===== src/rtl/muldiv_unit.sv =====
// muldiv_unit: iterative 34-cycle multiply/divide producing {HI, LO} for the register file double-write port
module muldiv_unit #(
    parameter int DATA_WIDTH = 32
) (
    input  logic                      clk,
    input  logic                      rst,
    input  logic                      start,
    input  logic [1:0]                op,
    input  logic [DATA_WIDTH-1:0]     src_a,
    input  logic [DATA_WIDTH-1:0]     src_b,
    input  logic                      cancel,
    output logic                      busy,
    output logic                      double_en,
    output logic [2*DATA_WIDTH-1:0]   double_wdata
);
    localparam int W  = DATA_WIDTH;
    localparam int CW = $clog2(W);

    typedef enum logic [1:0] {IDLE, CALC, FIX, DONE} state_t;

    state_t          state_q, state_d;
    logic [CW-1:0]   cnt_q, cnt_d;
    logic            is_div_q, is_div_d, neg_q, neg_d, rneg_q, rneg_d, dbz_q, dbz_d;
    logic [W-1:0]    m_q, m_d, hi_q, hi_d, lo_q, lo_d;
    logic            busy_q, busy_d, den_q, den_d;
    logic [2*W-1:0]  wdata_q, wdata_d;

    logic            signed_op, ge;
    logic [W-1:0]    a_abs, b_abs, diff, quo, rem;
    logic [W:0]      sum, trial;
    logic [2*W-1:0]  prod, result;

    always_comb begin
        signed_op = ~op[0];
        a_abs     = (signed_op && src_a[W-1]) ? -src_a : src_a;
        b_abs     = (signed_op && src_b[W-1]) ? -src_b : src_b;
        // multiply: add multiplicand into the upper half, then shift the whole accumulator right
        sum       = {1'b0, hi_q} + (lo_q[0] ? {1'b0, m_q} : '0);
        // divide: shift next dividend bit into the partial remainder and try subtracting the divisor
        trial     = {hi_q, lo_q[W-1]};
        ge        = trial >= {1'b0, m_q};
        diff      = trial[W-1:0] - m_q;
        prod      = {hi_q, lo_q};
        quo       = dbz_q ? '1 : (neg_q ? -lo_q : lo_q);
        rem       = rneg_q ? -hi_q : hi_q;
        result    = is_div_q ? {rem, quo} : (neg_q ? -prod : prod);
        state_d   = state_q;
        cnt_d     = cnt_q;
        is_div_d  = is_div_q;
        neg_d     = neg_q;
        rneg_d    = rneg_q;
        dbz_d     = dbz_q;
        m_d       = m_q;
        hi_d      = hi_q;
        lo_d      = lo_q;
        busy_d    = busy_q;
        den_d     = den_q;
        wdata_d   = wdata_q;
        case (state_q)
            IDLE: if (start) begin
                is_div_d = op[1];
                neg_d    = signed_op & (src_a[W-1] ^ src_b[W-1]);
                rneg_d   = signed_op & src_a[W-1];
                dbz_d    = op[1] && (src_b == '0);
                m_d      = op[1] ? b_abs : a_abs;
                lo_d     = op[1] ? a_abs : b_abs;
                hi_d     = '0;
                cnt_d    = '0;
                busy_d   = 1'b1;
                state_d  = CALC;
            end
            CALC: begin
                hi_d    = is_div_q ? (ge ? diff : trial[W-1:0]) : sum[W:1];
                lo_d    = is_div_q ? {lo_q[W-2:0], ge} : {sum[0], lo_q[W-1:1]};
                cnt_d   = cnt_q + 1'b1;
                state_d = (cnt_q == CW'(W-1)) ? FIX : CALC;
            end
            FIX: begin
                wdata_d = result;
                den_d   = 1'b1;
                state_d = DONE;
            end
            default: begin
                den_d   = 1'b0;
                busy_d  = 1'b0;
                state_d = IDLE;
            end
        endcase
        if (cancel) begin
            state_d = IDLE;
            busy_d  = 1'b0;
            den_d   = 1'b0;
        end
    end

    always_ff @(posedge clk or posedge rst) begin
        if (rst) begin
            state_q  <= IDLE;
            cnt_q    <= '0;
            is_div_q <= 1'b0;
            neg_q    <= 1'b0;
            rneg_q   <= 1'b0;
            dbz_q    <= 1'b0;
            m_q      <= '0;
            hi_q     <= '0;
            lo_q     <= '0;
            busy_q   <= 1'b0;
            den_q    <= 1'b0;
            wdata_q  <= '0;
        end else begin
            state_q  <= state_d;
            cnt_q    <= cnt_d;
            is_div_q <= is_div_d;
            neg_q    <= neg_d;
            rneg_q   <= rneg_d;
            dbz_q    <= dbz_d;
            m_q      <= m_d;
            hi_q     <= hi_d;
            lo_q     <= lo_d;
            busy_q   <= busy_d;
            den_q    <= den_d;
            wdata_q  <= wdata_d;
        end
    end

    assign busy         = busy_q;
    assign double_en    = den_q;
    assign double_wdata = wdata_q;
endmodule

===== config.mk =====
export PLATFORM = asap7
export DESIGN_NAME = muldiv_unit
export DESIGN_NICKNAME = d
export VERILOG_FILES = /design/src/rtl/muldiv_unit.sv
export SDC_FILE = /design/constraint.sdc
export NUM_CORES = 1
export LEC_CHECK = 0
export ABC_CLOCK_PERIOD_IN_PS = 1120
export BUFFER_PORTS_ARGS = -buffer_cell BUFx4_ASAP7_75t_R
export CORE_UTILIZATION = 50
export CORNER = WC
export CTS_CLUSTER_DIAMETER = 30
export DETAILED_ROUTE_END_ITERATION = 12
export GPL_TIMING_DRIVEN = 0
export PLACE_DENSITY_LB_ADDON = 0.1
export SETUP_SLACK_MARGIN = 40.0
export SLEW_MARGIN = 20
export SYNTH_ARGS = -nofsm -noshare
export SYNTH_HDL_FRONTEND = slang
export SYNTH_SLANG_ARGS = --single-unit

===== constraint.sdc =====
# times in ps, capacitances in fF
create_clock -name clk -period 1120 [get_ports clk]
set_input_delay 280 -clock clk [delete_from_list [all_inputs] [get_ports clk]]
set_output_delay 280 -clock clk [all_outputs]
set_load 1 [all_outputs]

==> summary.txt, run 1 <==
Critical path
  – Max incr delay on CP: 94 ps
  – Reg-to-Reg Start: lo_q[0]
  – Startpoint types: flip-flop
  – Crit-path max FO: 10
  – Critical path class: flip-flop to flip-flop
  – R2R setup slack: 66 ps
  – Critical Path Start: lo_q[0]
  – Capturing point of the worst reg2reg path: hi_q[21]
  – Most used cell, CP: BUFx6f
  – CP max stage cell: DFFASRHQNx1
  – Req. time, crit path: 1210 ps
  – Reg2Reg Depth: 20
  – Element type at the critical path end: flip-flop
  – Crit path to: hi_q[21]
  – Worst path cell trace: BUFx5 -> BUFx6f -> BUFx4f -> BUFx4f -> BUFx6f -> BUFx6f -> BUFx6f -> OR2x2 -> FAx1 -> INVx1 -> AO21x1 -> AO221x1 -> AO21x1 -> AO221x1 -> AND3x2 -> OA211x2 -> XOR2x2 -> NAND2x1 -> AO32x1 -> BUFx2
  – Worst EP arrival: 1145 ps

STA
  – Worst slew pin tran: 171.5 ps
  – WHS: 83.61 ps
  – Sum Neg Setup Slack: 0 ps
  – Final setup fails: 0
  – Clock skew: 13.40 ps
  – RSZ-0062 raised after global routing: no
  – Maximum clock frequency: 948.4 MHz
  – Crit path time final: 1054 ps
  – Slew Viols, Final: 0
  – Slew headroom: 46.42%
  – Final worst slack: 65.60 ps
  – Tcrit/Tclk final: 94.14%
  – Final number of hold-violating endpoints: 0

Routing
  – M2 WL: 2907 um
  – M3 routed WL: 4119 um
  – Vias/cell: 8.488
  – Routed Antenna Nets: 0
  – DR vias: 23200
  – Drt pass-1 iters: 5
  – Post-detailed-routing wire length: 8450 um
  – Drt initial violations: 612
  – Drt wl/cell: 3.092 um
  – DRC errors left: 0
  – M4 WL: 1251 um

Synthesis
  – Adder-Cell Fraction of Synth Area: 1.410%
  – Post-synthesis sequential area ratio: 24.20%
  – Main flop type after synthesis: DFFASRHQNx1
  – Mapped Area: 271.0 sq um
  – Asr flop ratio synth: 100.0%
  – Post-Syn Area per Cell: 0.1221 sq um
  – Compound-Gate Fraction of Synth Area: 27.00%
  – Ys Warns: 1
  – Seq cells post-synth: 173
  – Simple-gate share of the synthesized area: 24.29%
  – Post-synthesis xor/xnor area fraction: 14.99%
  – Yosys cell types: 44
  – Largest family of logic cells by synthesized area: compound AO/OA/AOI/OAI gates
  – Post-synthesis cell count: 2220

Layout
  – Most frequent cells in the layout: 242 x AO21x1, 217 x XNOR2x2, 181 x INVx1
  – Filler-free cell count of the finished design: 2733
  – Utilization after layout: 57.79%
  – Most common cell after layout, fill and taps aside: AO21x1
  – Net count, final: 2622
  – Diodes inserted: 0
  – Synthesis-to-finish area growth: 13.63%
  – Layout fillers: 3036
  – Post-route cell area: 308.0 sq um
  – Layout cell share with drive strength beyond 1: 43.50%

Power and ir drop
  – Leak Pwr: 3653 nW
  – PwrDens: 3066 nW/um^2
  – Total power: 0.9443 mW
  – Max rail drop VDD: 0.001368 V

Clocking
  – Root Buffer: BUFx8
  – CTS Buf Count: 17
  – CTS sink count: 173
  – Cts hold-fix bufs: 0
  – Clock slew at reported path FFs: 24 ps
  – CTS H-tree lvls: 4
  – Maximum root-to-sink buffer count: 2
  – CTS tree: done
  – Worst-Skew Late Latency: 125 ps

Run
  – Max-cap viol count: 0

Die
  – Row cnt: 85
  – Core area: 532.9 sq um
  – Height of the die: 25.28 um
  – Total die area: 639.1 sq um
  – Io pins: 136
  – Overall die width: 25.28 um
  – Initial Util: 50.86%

Place
  – Gpl congestion: 0.6519
  – Placed inst area: 298.6 sq um
  – Pre-CTS setup slack: -96.32 ps
  – DP HPWL: 6781 um
  – Input/output buffers: 134
  – Placed cell count: 2700

Worst hold path
  – Tightest Hold Check Type: flip-flop to flip-flop
  – Hold path depth: 1

Outcome
  – Run status: completed

GRT
  – Vias in the first global route: 20160
  – Overflow after GRT: 0
  – First-pass GRT wire length: 12180 um
  – Gr usage total: 15.68%
  – Largest net degree at the start of global routing: 45
-- what timing repair did --
action,4_1_cts,5_1_grt
resized for setup,11,5
setup endpoints to repair,13,6
endpoints found under the hold margin,0,0
setup buffers,1,0
-- report_power, final --
part | total, mW | switching, mW | internal, mW
Combinational | 0.622 | 0.311 | 0.308
Sequential | 0.153 | 0.0229 | 0.129
Clock | 0.170 | 0.0748 | 0.0948
Total | 0.944 | 0.409 | 0.532
-- logic make-up after synthesis --
group,count (synthesis)
and+or+nand+nor,726
AOI/OAI and AO/OA,671
DFF,173
xor gates and xnor gates,253
other,1
buffers and inverters,368
adders and majority gates,28
-- metal layers --
metal	GRT usage (%)	vias to the layer above	part of all wire, %
M7	0	-	0
M3	31.77	1919	49
M5	2.821	2	2.0
M2	35.81	12890	34
M4	6.095	178	15
M1	-	8212	-
M6	0	0	0
-- how the worst min path moves through the flow --
stage,from,to,slack (ps)
after global placement,double_wdata[27],double_wdata[27],83
after detailed placement,double_wdata[2],double_wdata[2],84
after floorplan,double_wdata[13],double_wdata[13],80
after CTS,double_wdata[28],double_wdata[28],84
final,double_wdata[8],double_wdata[8],84
after global routing,double_wdata[28],double_wdata[28],86
-- layout make-up --
type                            count  area [sq um]  area share, %
Timing Repair Buffer              139         15.15          4.919
Buffer                            185         14.29          4.640
Tie cell                          173         7.567          2.457
Multi-Input combinational cell   1678         183.5          59.57
Tap cell                          170         4.957          1.610
Clock inverter                     13         3.149          1.023
Sequential cell                   173         65.58          21.30
Inverter                          183         8.092          2.628
Clock buffer                       19         5.715          1.856
-- critical path: cells and delay by family, from the launching register on --
kind                     cells  cell delay [ps]
XOR/XNOR                     1               43
flip-flops                   1               94
AND/OR/NAND/NOR              3              103
AO/OA/AOI/OAI                6              300
adder cells (fa/ha/maj)      1               47
buffers and inverters        9              413
-- sequential cells by signal, indices dropped and copies added, names as in the netlist --
register and flops:
busy 1, is_div_q 1, lo_q 32, state_q 2, cnt_q 5, neg_q 1, hi_q 32, rneg_q 1
double_en 1, double_wdata 64, dbz_q 1, m_q 32
-- Yosys cell counts, types with 4 or more instances --
library cell	n	share of area, %
AND2x2	161	5.2
AND3x1	93	3.0
AND4x1	37	1.4
AND5x1	9	0.39
AO21x1	242	7.8
AO221x1	19	1.0
AO222x2	6	0.39
AO22x1	14	0.68
AO32x1	28	1.2
AOI211x1	10	0.65
AOI21x1	26	1.1
AOI22x1	40	2.2
BUFx2	169	4.5
BUFx3	12	0.39
DFFASRHQNx1	173	24
INVx1	182	2.9
MAJx2	26	1.3
NAND2x1	118	3.8
NOR2x1	67	2.2
NOR3x1	4	0.24
OA211x2	86	3.7
OA21x2	143	5.4
OA33x2	6	0.32
OAI21x1	34	1.5
OAI22x1	8	0.43
OR2x2	69	2.2
OR3x1	113	3.6
OR4x1	34	1.3
OR5x1	17	0.73
XNOR2x2	217	13
XOR2x2	33	2.0
No activity file was read; power rests on OpenSTA's default activity.
==> run 2, diff against run 1 <==
--- a/config.mk
+++ b/config.mk
@@ -7,6 +7,7 @@
 export LEC_CHECK = 0
 export ABC_CLOCK_PERIOD_IN_PS = 1120
 export BUFFER_PORTS_ARGS = -buffer_cell BUFx4_ASAP7_75t_R
+export CORE_MARGIN = 3
 export CORE_UTILIZATION = 50
 export CORNER = WC
 export CTS_CLUSTER_DIAMETER = 30
==> summary.txt, run 2 (synthesis results as in run 1) <==
Routing
  – Drt initial violations: 581 (-5.1%)
  – Drt wl/cell: 3.179 um (+2.8%)
  – Drt pass-1 iters: 4 (-1)
  – Post-detailed-routing wire length: 8687 um (+2.8%)
  – DR vias: 23200 (+0.013%)
  – Vias/cell: 8.489 (about the same)
  – DRC errors left: 0 (unchanged)
  – Routed Antenna Nets: 0 (unchanged)

Die
  – Io pins: 136 (unchanged)
  – Initial Util: 50.86% (unchanged)
  – Total die area: 857.4 sq um (+34%)
  – Row cnt: 85 (unchanged)
  – Height of the die: 29.28 um (+16%)
  – Core area: 532.9 sq um (unchanged)
  – Overall die width: 29.28 um (+16%)

STA
  – Slew Viols, Final: 0 (unchanged)
  – Maximum clock frequency: 945.9 MHz (-0.26%)
  – Tcrit/Tclk final: 94.39% (+0.24 points)
  – RSZ-0062 raised after global routing: no
  – Clock skew: 12.73 ps (-0.6760 ps)
  – Sum Neg Setup Slack: 0 ps (unchanged)
  – Final setup fails: 0 (unchanged)
  – Crit path time final: 1057 ps (+2.739 ps)
  – WHS: 82.75 ps (-0.8503 ps)
  – Worst slew pin tran: 160.0 ps (-11.41 ps)
  – Slew headroom: 49.99% (+3.6 points)
  – Final number of hold-violating endpoints: 0 (unchanged)

Critical path
  – Capturing point of the worst reg2reg path: hi_q[21]
  – Top delay family on crit path: buffers and inverters
  – CP max stage cell: DFFASRHQNx1
  – Worst path cell trace: BUFx4f -> BUFx6f -> BUFx4f -> BUFx4f -> BUFx6f -> BUFx6f -> BUFx4f -> OR2x2 -> FAx1 -> INVx1 -> AO21x1 -> AO221x1 -> AO21x1 -> AO221x1 -> AND3x2 -> OA211x2 -> XOR2x2 -> NAND2x1 -> AO32x1 -> BUFx2
  – Element type at the critical path end: flip-flop
  – Startpoint types: flip-flop
  – Max incr delay on CP: 98 ps (+3 ps)
  – Req. time, crit path: 1210 ps (about the same)
  – R2R setup slack: 63 ps (-3 ps)
  – Worst EP arrival: 1147 ps (+2 ps)
  – Count of buffer and inverter cells on the critical path: 9 (unchanged)
  – Reg-to-Reg Start: lo_q[0]
  – Critical path class: flip-flop to flip-flop
  – Most used cell, CP: BUFx4f
  – Reg2Reg Depth: 20 (unchanged)
  – Crit-path max FO: 10 (unchanged)

Layout
  – Layout fillers: 2953 (-2.7%)
  – Most frequent cells in the layout: 242 x AO21x1, 217 x XNOR2x2, 181 x INVx1
  – Register Area: 65.58 sq um (unchanged)
  – Synthesis-to-finish area growth: 13.58% (about the same)
  – Most common cell after layout, fill and taps aside: AO21x1
  – Multi-input gate area: 183.5 sq um (unchanged)
  – Diodes inserted: 0 (unchanged)
  – Net count, final: 2622 (unchanged)
  – Layout cell share with drive strength beyond 1: 43.50% (unchanged)
  – Max reg flops: 64 (unchanged)

Place
  – Input/output buffers: 134 (unchanged)
  – DP HPWL: 7025 um (+3.6%)
  – Gpl congestion: 0.6533 (+0.21%)

GRT
  – First-pass GRT wire length: 12390 um (+1.8%)
  – Vias in the first global route: 20070 (-0.43%)
  – Overflow after GRT: 0 (unchanged)
  – Gr usage total: 11.76% (-3.9 points)
  – Largest net degree at the start of global routing: 46 (+2.2%)

Outcome
  – Run status: completed

Clocking
  – CTS H-tree lvls: 4 (unchanged)
  – CTS sink count: 173 (unchanged)
  – Clock slew at reported path FFs: 23 ps (about the same)
  – Cts hold-fix bufs: 0 (unchanged)
  – CTS Buf Count: 17 (unchanged)
  – Worst-Skew Late Latency: 125 ps (about the same)
  – Maximum root-to-sink buffer count: 2 (unchanged)
  – CTS tree: done
  – Root Buffer: BUFx8

Power and ir drop
  – Max rail drop VDD: 0.001388 V (+1.5%)
  – PwrDens: 3065 nW/um^2 (about the same)
  – Leak Pwr: 3655 nW (about the same)
  – Total power: 0.9435 mW (about the same)

Run
  – Max-cap viol count: 0 (unchanged)

Worst hold path
  – Tightest Hold Check Type: flip-flop to flip-flop
  – Hold_sp: double_wdata[25]
  – Hold path depth: 1 (unchanged)
  – WHS Endpoint: double_wdata[25]
==> run 2: changes by cell type in the layout (fill, tap and decap cells not counted) <==
cell | previous run | this run
BUFx16f | 19 | 17
INVx6 | 1 | 2
CKINVDCx6p67 | 2 | 1
CKINVDCx8 | 2 | 1
BUFx4f | 3 | 5
BUFx5 | 1 | 0
BUFx10 | 2 | 1
INVx3 | 0 | 1
CKINVDCx10 | 2 | 3
BUFx6f | 7 | 6
BUFx24 | 1 | 3
==> run 2: per-stage QoR <==
stage | cell area (sq um) | setup WS [ps] | std cells | util [%]
6_report | 307.8 | 62.86 | 2733 | 57.76
5_1_grt | 307.8 | 50.55 | 2733 | 57.76
4_1_cts | 307.7 | 45.56 | 2733 | 57.75
3_5_place_dp | 298.9 | -95.47 | 2700 | 56.08
3_3_place_gp | 297.2 | -94.30 | 2696 | 55.77
2_1_floorplan | 278.6 | 133.1 | 2392 | -
==> run 2: layout make-up <==
class                   count  area share [%]
clock inverters            14          0.9804
tie cells                 173           2.458
flip-flops and latches    173           21.30
well taps                 170           1.610
clock buffers              18           1.790
multi-input cells        1678           59.60
plain buffers             185           4.632
inverters                 183           2.629
repair buffers            139           4.997
==> run 2: worst reg2reg max path, stage delays in order, from the launching register on <==
cell and delay [ps]:
DFFASRHQNx1 98, BUFx4f 51, BUFx6f 54, BUFx4f 47
BUFx4f 51, BUFx6f 49, BUFx6f 46, BUFx4f 57
OR2x2 48, FAx1 47, INVx1 43, AO21x1 39
AO221x1 60, AO21x1 47, AO221x1 59, AND3x2 45
OA211x2 55, XOR2x2 43, NAND2x1 15, AO32x1 43
BUFx2 30
==> run 2: repair_timing <==
| item | 4_1_cts | 5_1_grt |
|---|---|---|
| endpoints found under the setup margin | 13 | 6 |
| pin swaps | 0 | 0 |
| gates resized for setup | 10 | 4 |
| setup buffers | 1 | 0 |
==> run 2: worst max path at each step <==
stage | startpoint | to | cells past startpoint
final | lo_q[0] | hi_q[21] | 20
after global routing | lo_q[0] | hi_q[21] | 20
after CTS | lo_q[0] | hi_q[21] | 20
after detailed placement | lo_q[0] | hi_q[17] | 20
after global placement | lo_q[0] | hi_q[31] | 20
after floorplan | lo_q[0] | hi_q[21] | 20
==> run 2: report_power, final <==
part	switching [mW]	total [mW]	internal, mW
clock network	0.0759	0.168	0.0924
logic	0.312	0.623	0.308
registers	0.0229	0.152	0.129
==> run 2: per-layer routing <==
layer / track usage (%) / wire length (um) / vias to the layer above
M1: - / - / 8211
M2: 26.15 / 2931 / 12830
M3: 23.28 / 4092 / 1972
M4: 5.110 / 1394 / 182
M5: 2.699 / 266 / 2
M6: 0 / 1 / 0
M7: 0 / 0 / -
==> run 3, diff against run 2 <==
--- a/config.mk
+++ b/config.mk
@@ -12,7 +12,7 @@
 export CORNER = WC
 export CTS_CLUSTER_DIAMETER = 30
 export DETAILED_ROUTE_END_ITERATION = 12
-export GPL_TIMING_DRIVEN = 0
+export GPL_TIMING_DRIVEN = 1
 export PLACE_DENSITY_LB_ADDON = 0.1
 export SETUP_SLACK_MARGIN = 40.0
 export SLEW_MARGIN = 20
==> summary.txt, run 3 (synthesis results as in run 1) <==
Clocking
  – CTS Buf Count: 17 (unchanged)
  – Total setup buffers inserted after CTS: 0 (-1)
  – Root Buffer: BUFx8
  – CTS H-tree lvls: 4 (unchanged)
  – CTS sink count: 173 (unchanged)
  – Number of gates resized after CTS: 0 (-10)
  – Maximum root-to-sink buffer count: 2 (unchanged)
  – CTS tree: done
  – Clock slew at reported path FFs: 23 ps (about the same)
  – Cts hold-fix bufs: 0 (unchanged)
  – Worst-Skew Late Latency: 122 ps (-2 ps)

Place
  – Pre-CTS setup slack: 220.9 ps (+316.4 ps)
  – Placed cell count: 2555 (-5.4%)
  – DP HPWL: 6063 um (-14%)
  – Input/output buffers: 135 (+0.75%)
  – Placed inst area: 287.1 sq um (-3.9%)
  – Gpl congestion: 0.6200 (-5.1%)

Worst hold path
  – Tightest Hold Check Type: flip-flop to flip-flop
  – Hold path depth: 1 (unchanged)

Power and ir drop
  – Total power: 0.9112 mW (-3.4%)
  – Internal: 0.5145 mW (-2.8%)
  – Leak Pwr: 3445 nW (-5.7%)
  – Max rail drop VDD: 0.001149 V (-17%)
  – Flop pwr share: 20.6% (+4.4 points)
  – PwrDens: 3078 nW/um^2 (+0.41%)
  – Comb pwr share: 60.9% (-5.1 points)
  – Psw: 0.3933 mW (-4.2%)
  – Sw Share: 43.16% (-0.34 points)
  – Clock share of power: 18.6% (+0.7 points)

Layout
  – Filler-free cell count of the finished design: 2587 (-5.3%)
  – Net count, final: 2476 (-5.6%)
  – Post-route cell area: 296.1 sq um (-3.8%)
  – Most frequent cells in the layout: 242 x AO21x1, 217 x XNOR2x2, 179 x INVx1
  – Synthesis-to-finish area growth: 9.248%
  – Layout cell share with drive strength beyond 1: 40.13% (-3.4 points)
  – Diodes inserted: 0 (unchanged)
  – Utilization after layout: 55.56% (-2.2 points)
  – Layout fillers: 2936 (-0.58%)
  – Most common cell after layout, fill and taps aside: AO21x1
  – Max reg flops: 64 (unchanged)

Run
  – Max-cap viol count: 0 (unchanged)

Die
  – Initial Util: 50.86% (unchanged)
  – Overall die width: 29.28 um (unchanged)
  – Core area: 532.9 sq um (unchanged)
  – Height of the die: 29.28 um (unchanged)
  – Row cnt: 85 (unchanged)
  – Io pins: 136 (unchanged)
  – Total die area: 857.4 sq um (unchanged)

Routing
  – DRC errors left: 0 (unchanged)
  – Vias/cell: 8.516 (+0.31%)
  – Drt wl/cell: 3.018 um (-5.1%)
  – Post-detailed-routing wire length: 7807 um (-10%)
  – Drt initial violations: 562 (-3.3%)
  – Drt pass-1 iters: 4 (unchanged)
  – Routed Antenna Nets: 0 (unchanged)
  – DR vias: 22030 (-5.0%)

STA
  – RSZ-0062 raised after global routing: no
  – Sum Neg Setup Slack: 0 ps (unchanged)
  – Final worst slack: 235.7 ps (+172.8 ps)
  – Maximum clock frequency: 1131 MHz (+20%)
  – Slew headroom: 21.52% (-28 points)
  – Clock skew: 10.21 ps (-2.512 ps)
  – Worst slew pin tran: 251.1 ps (+91.11 ps)
  – Final setup fails: 0 (unchanged)
  – Final number of hold-violating endpoints: 0 (unchanged)
  – Slew Viols, Final: 0 (unchanged)
  – Crit path time final: 884.3 ps (-172.8 ps)
  – Tcrit/Tclk final: 78.96% (-15 points)
  – WHS: 82.90 ps (+0.1433 ps)

Critical path
  – CP max stage cell: DFFASRHQNx1
  – Startpoint types: flip-flop
  – Top delay family on crit path: compound AO/OA/AOI/OAI gates
  – Stages on worst setup path: 11 (-45%)
  – Req. time, crit path: 1236 ps (+26 ps)
  – Count of buffer and inverter cells on the critical path: 2 (-7)
  – Critical path class: flip-flop to flip-flop
  – Reg2Reg Depth: 11 (-45%)
  – Crit-path max FO: 17 (+7)
  – Worst EP arrival: 1000 ps (-147 ps)
  – Element type at the critical path end: flip-flop
  – Most used cell, CP: AO221x1
  – Worst path cell trace: INVx1 -> AO22x1 -> AO32x1 -> AO221x1 -> AO21x1 -> OR3x1 -> AOI21x1 -> BUFx2 -> NOR3x1 -> OR5x1 -> AO221x1
  – Max incr delay on CP: 165 ps (+67 ps)

GRT
  – Gr usage total: 10.62% (-1.1 points)
  – Largest net degree at the start of global routing: 64 (+39%)
  – Vias in the first global route: 19010 (-5.3%)
  – First-pass GRT wire length: 11410 um (-7.9%)
  – Overflow after GRT: 0 (unchanged)

Outcome
  – Run status: completed
-- run 3: cell count changes in the layout (fill, tap and decap cells not counted), moves of 2 or more --
| cell | before | now |
|---|---|---|
| BUFx2 | 167 | 29 |
| BUFx24 | 3 | 0 |
| BUFx3 | 8 | 5 |
| BUFx4f | 5 | 1 |
| BUFx5 | 0 | 6 |
| BUFx6f | 6 | 2 |
| CKINVDCx6p67 | 1 | 3 |
| INVx1 | 181 | 179 |
| INVx8 | 4 | 1 |
-- run 3: power by group through the flow --
stage                     combinational, mW  sequential [mW]  clock, mW
final                                 0.555            0.187      0.169
after detailed placement              0.547            0.188          0
after global routing                  0.574            0.189      0.176
after floorplan                       0.518            0.149          0
after CTS                             0.548            0.186      0.170
after global placement                0.544            0.187          0
-- run 3: per-layer routing --
layer | vias up | wire length (um) | global-route usage [%]
M1 | 7920 | - | -
M2 | 12390 | 2899 | 24.38
M3 | 1556 | 3721 | 21.01
M4 | 153 | 941 | 3.638
M5 | 4 | 241 | 2.616
M6 | 4 | 0 | 0
M7 | - | 2 | 0
-- run 3: final cells by class --
cell class / count / area, sq um / area share, %
Multi-Input combinational cell: 1678 / 183.4 / 61.96
Sequential cell: 173 / 65.58 / 22.15
Timing Repair Buffer: 178 / 17.44 / 5.890
Inverter: 183 / 8.136 / 2.748
Tie cell: 173 / 7.567 / 2.556
Clock buffer: 18 / 5.511 / 1.861
Tap cell: 170 / 4.957 / 1.674
Clock inverter: 14 / 3.441 / 1.162
-- run 3: path summary, 6_finish.rpt --
check / startpoint / to / slack, ps
worst max-delay path: hi_q[18] / hi_q[22] / 236
worst min-delay path: double_wdata[24] / double_wdata[24] / 83
worst max register to register: hi_q[18] / hi_q[22] / 236
worst min register to register: double_wdata[24] / double_wdata[24] / 83
max in group asynchronous: rst / hi_q[7] / 717
min in group asynchronous: rst / double_wdata[3] / 184
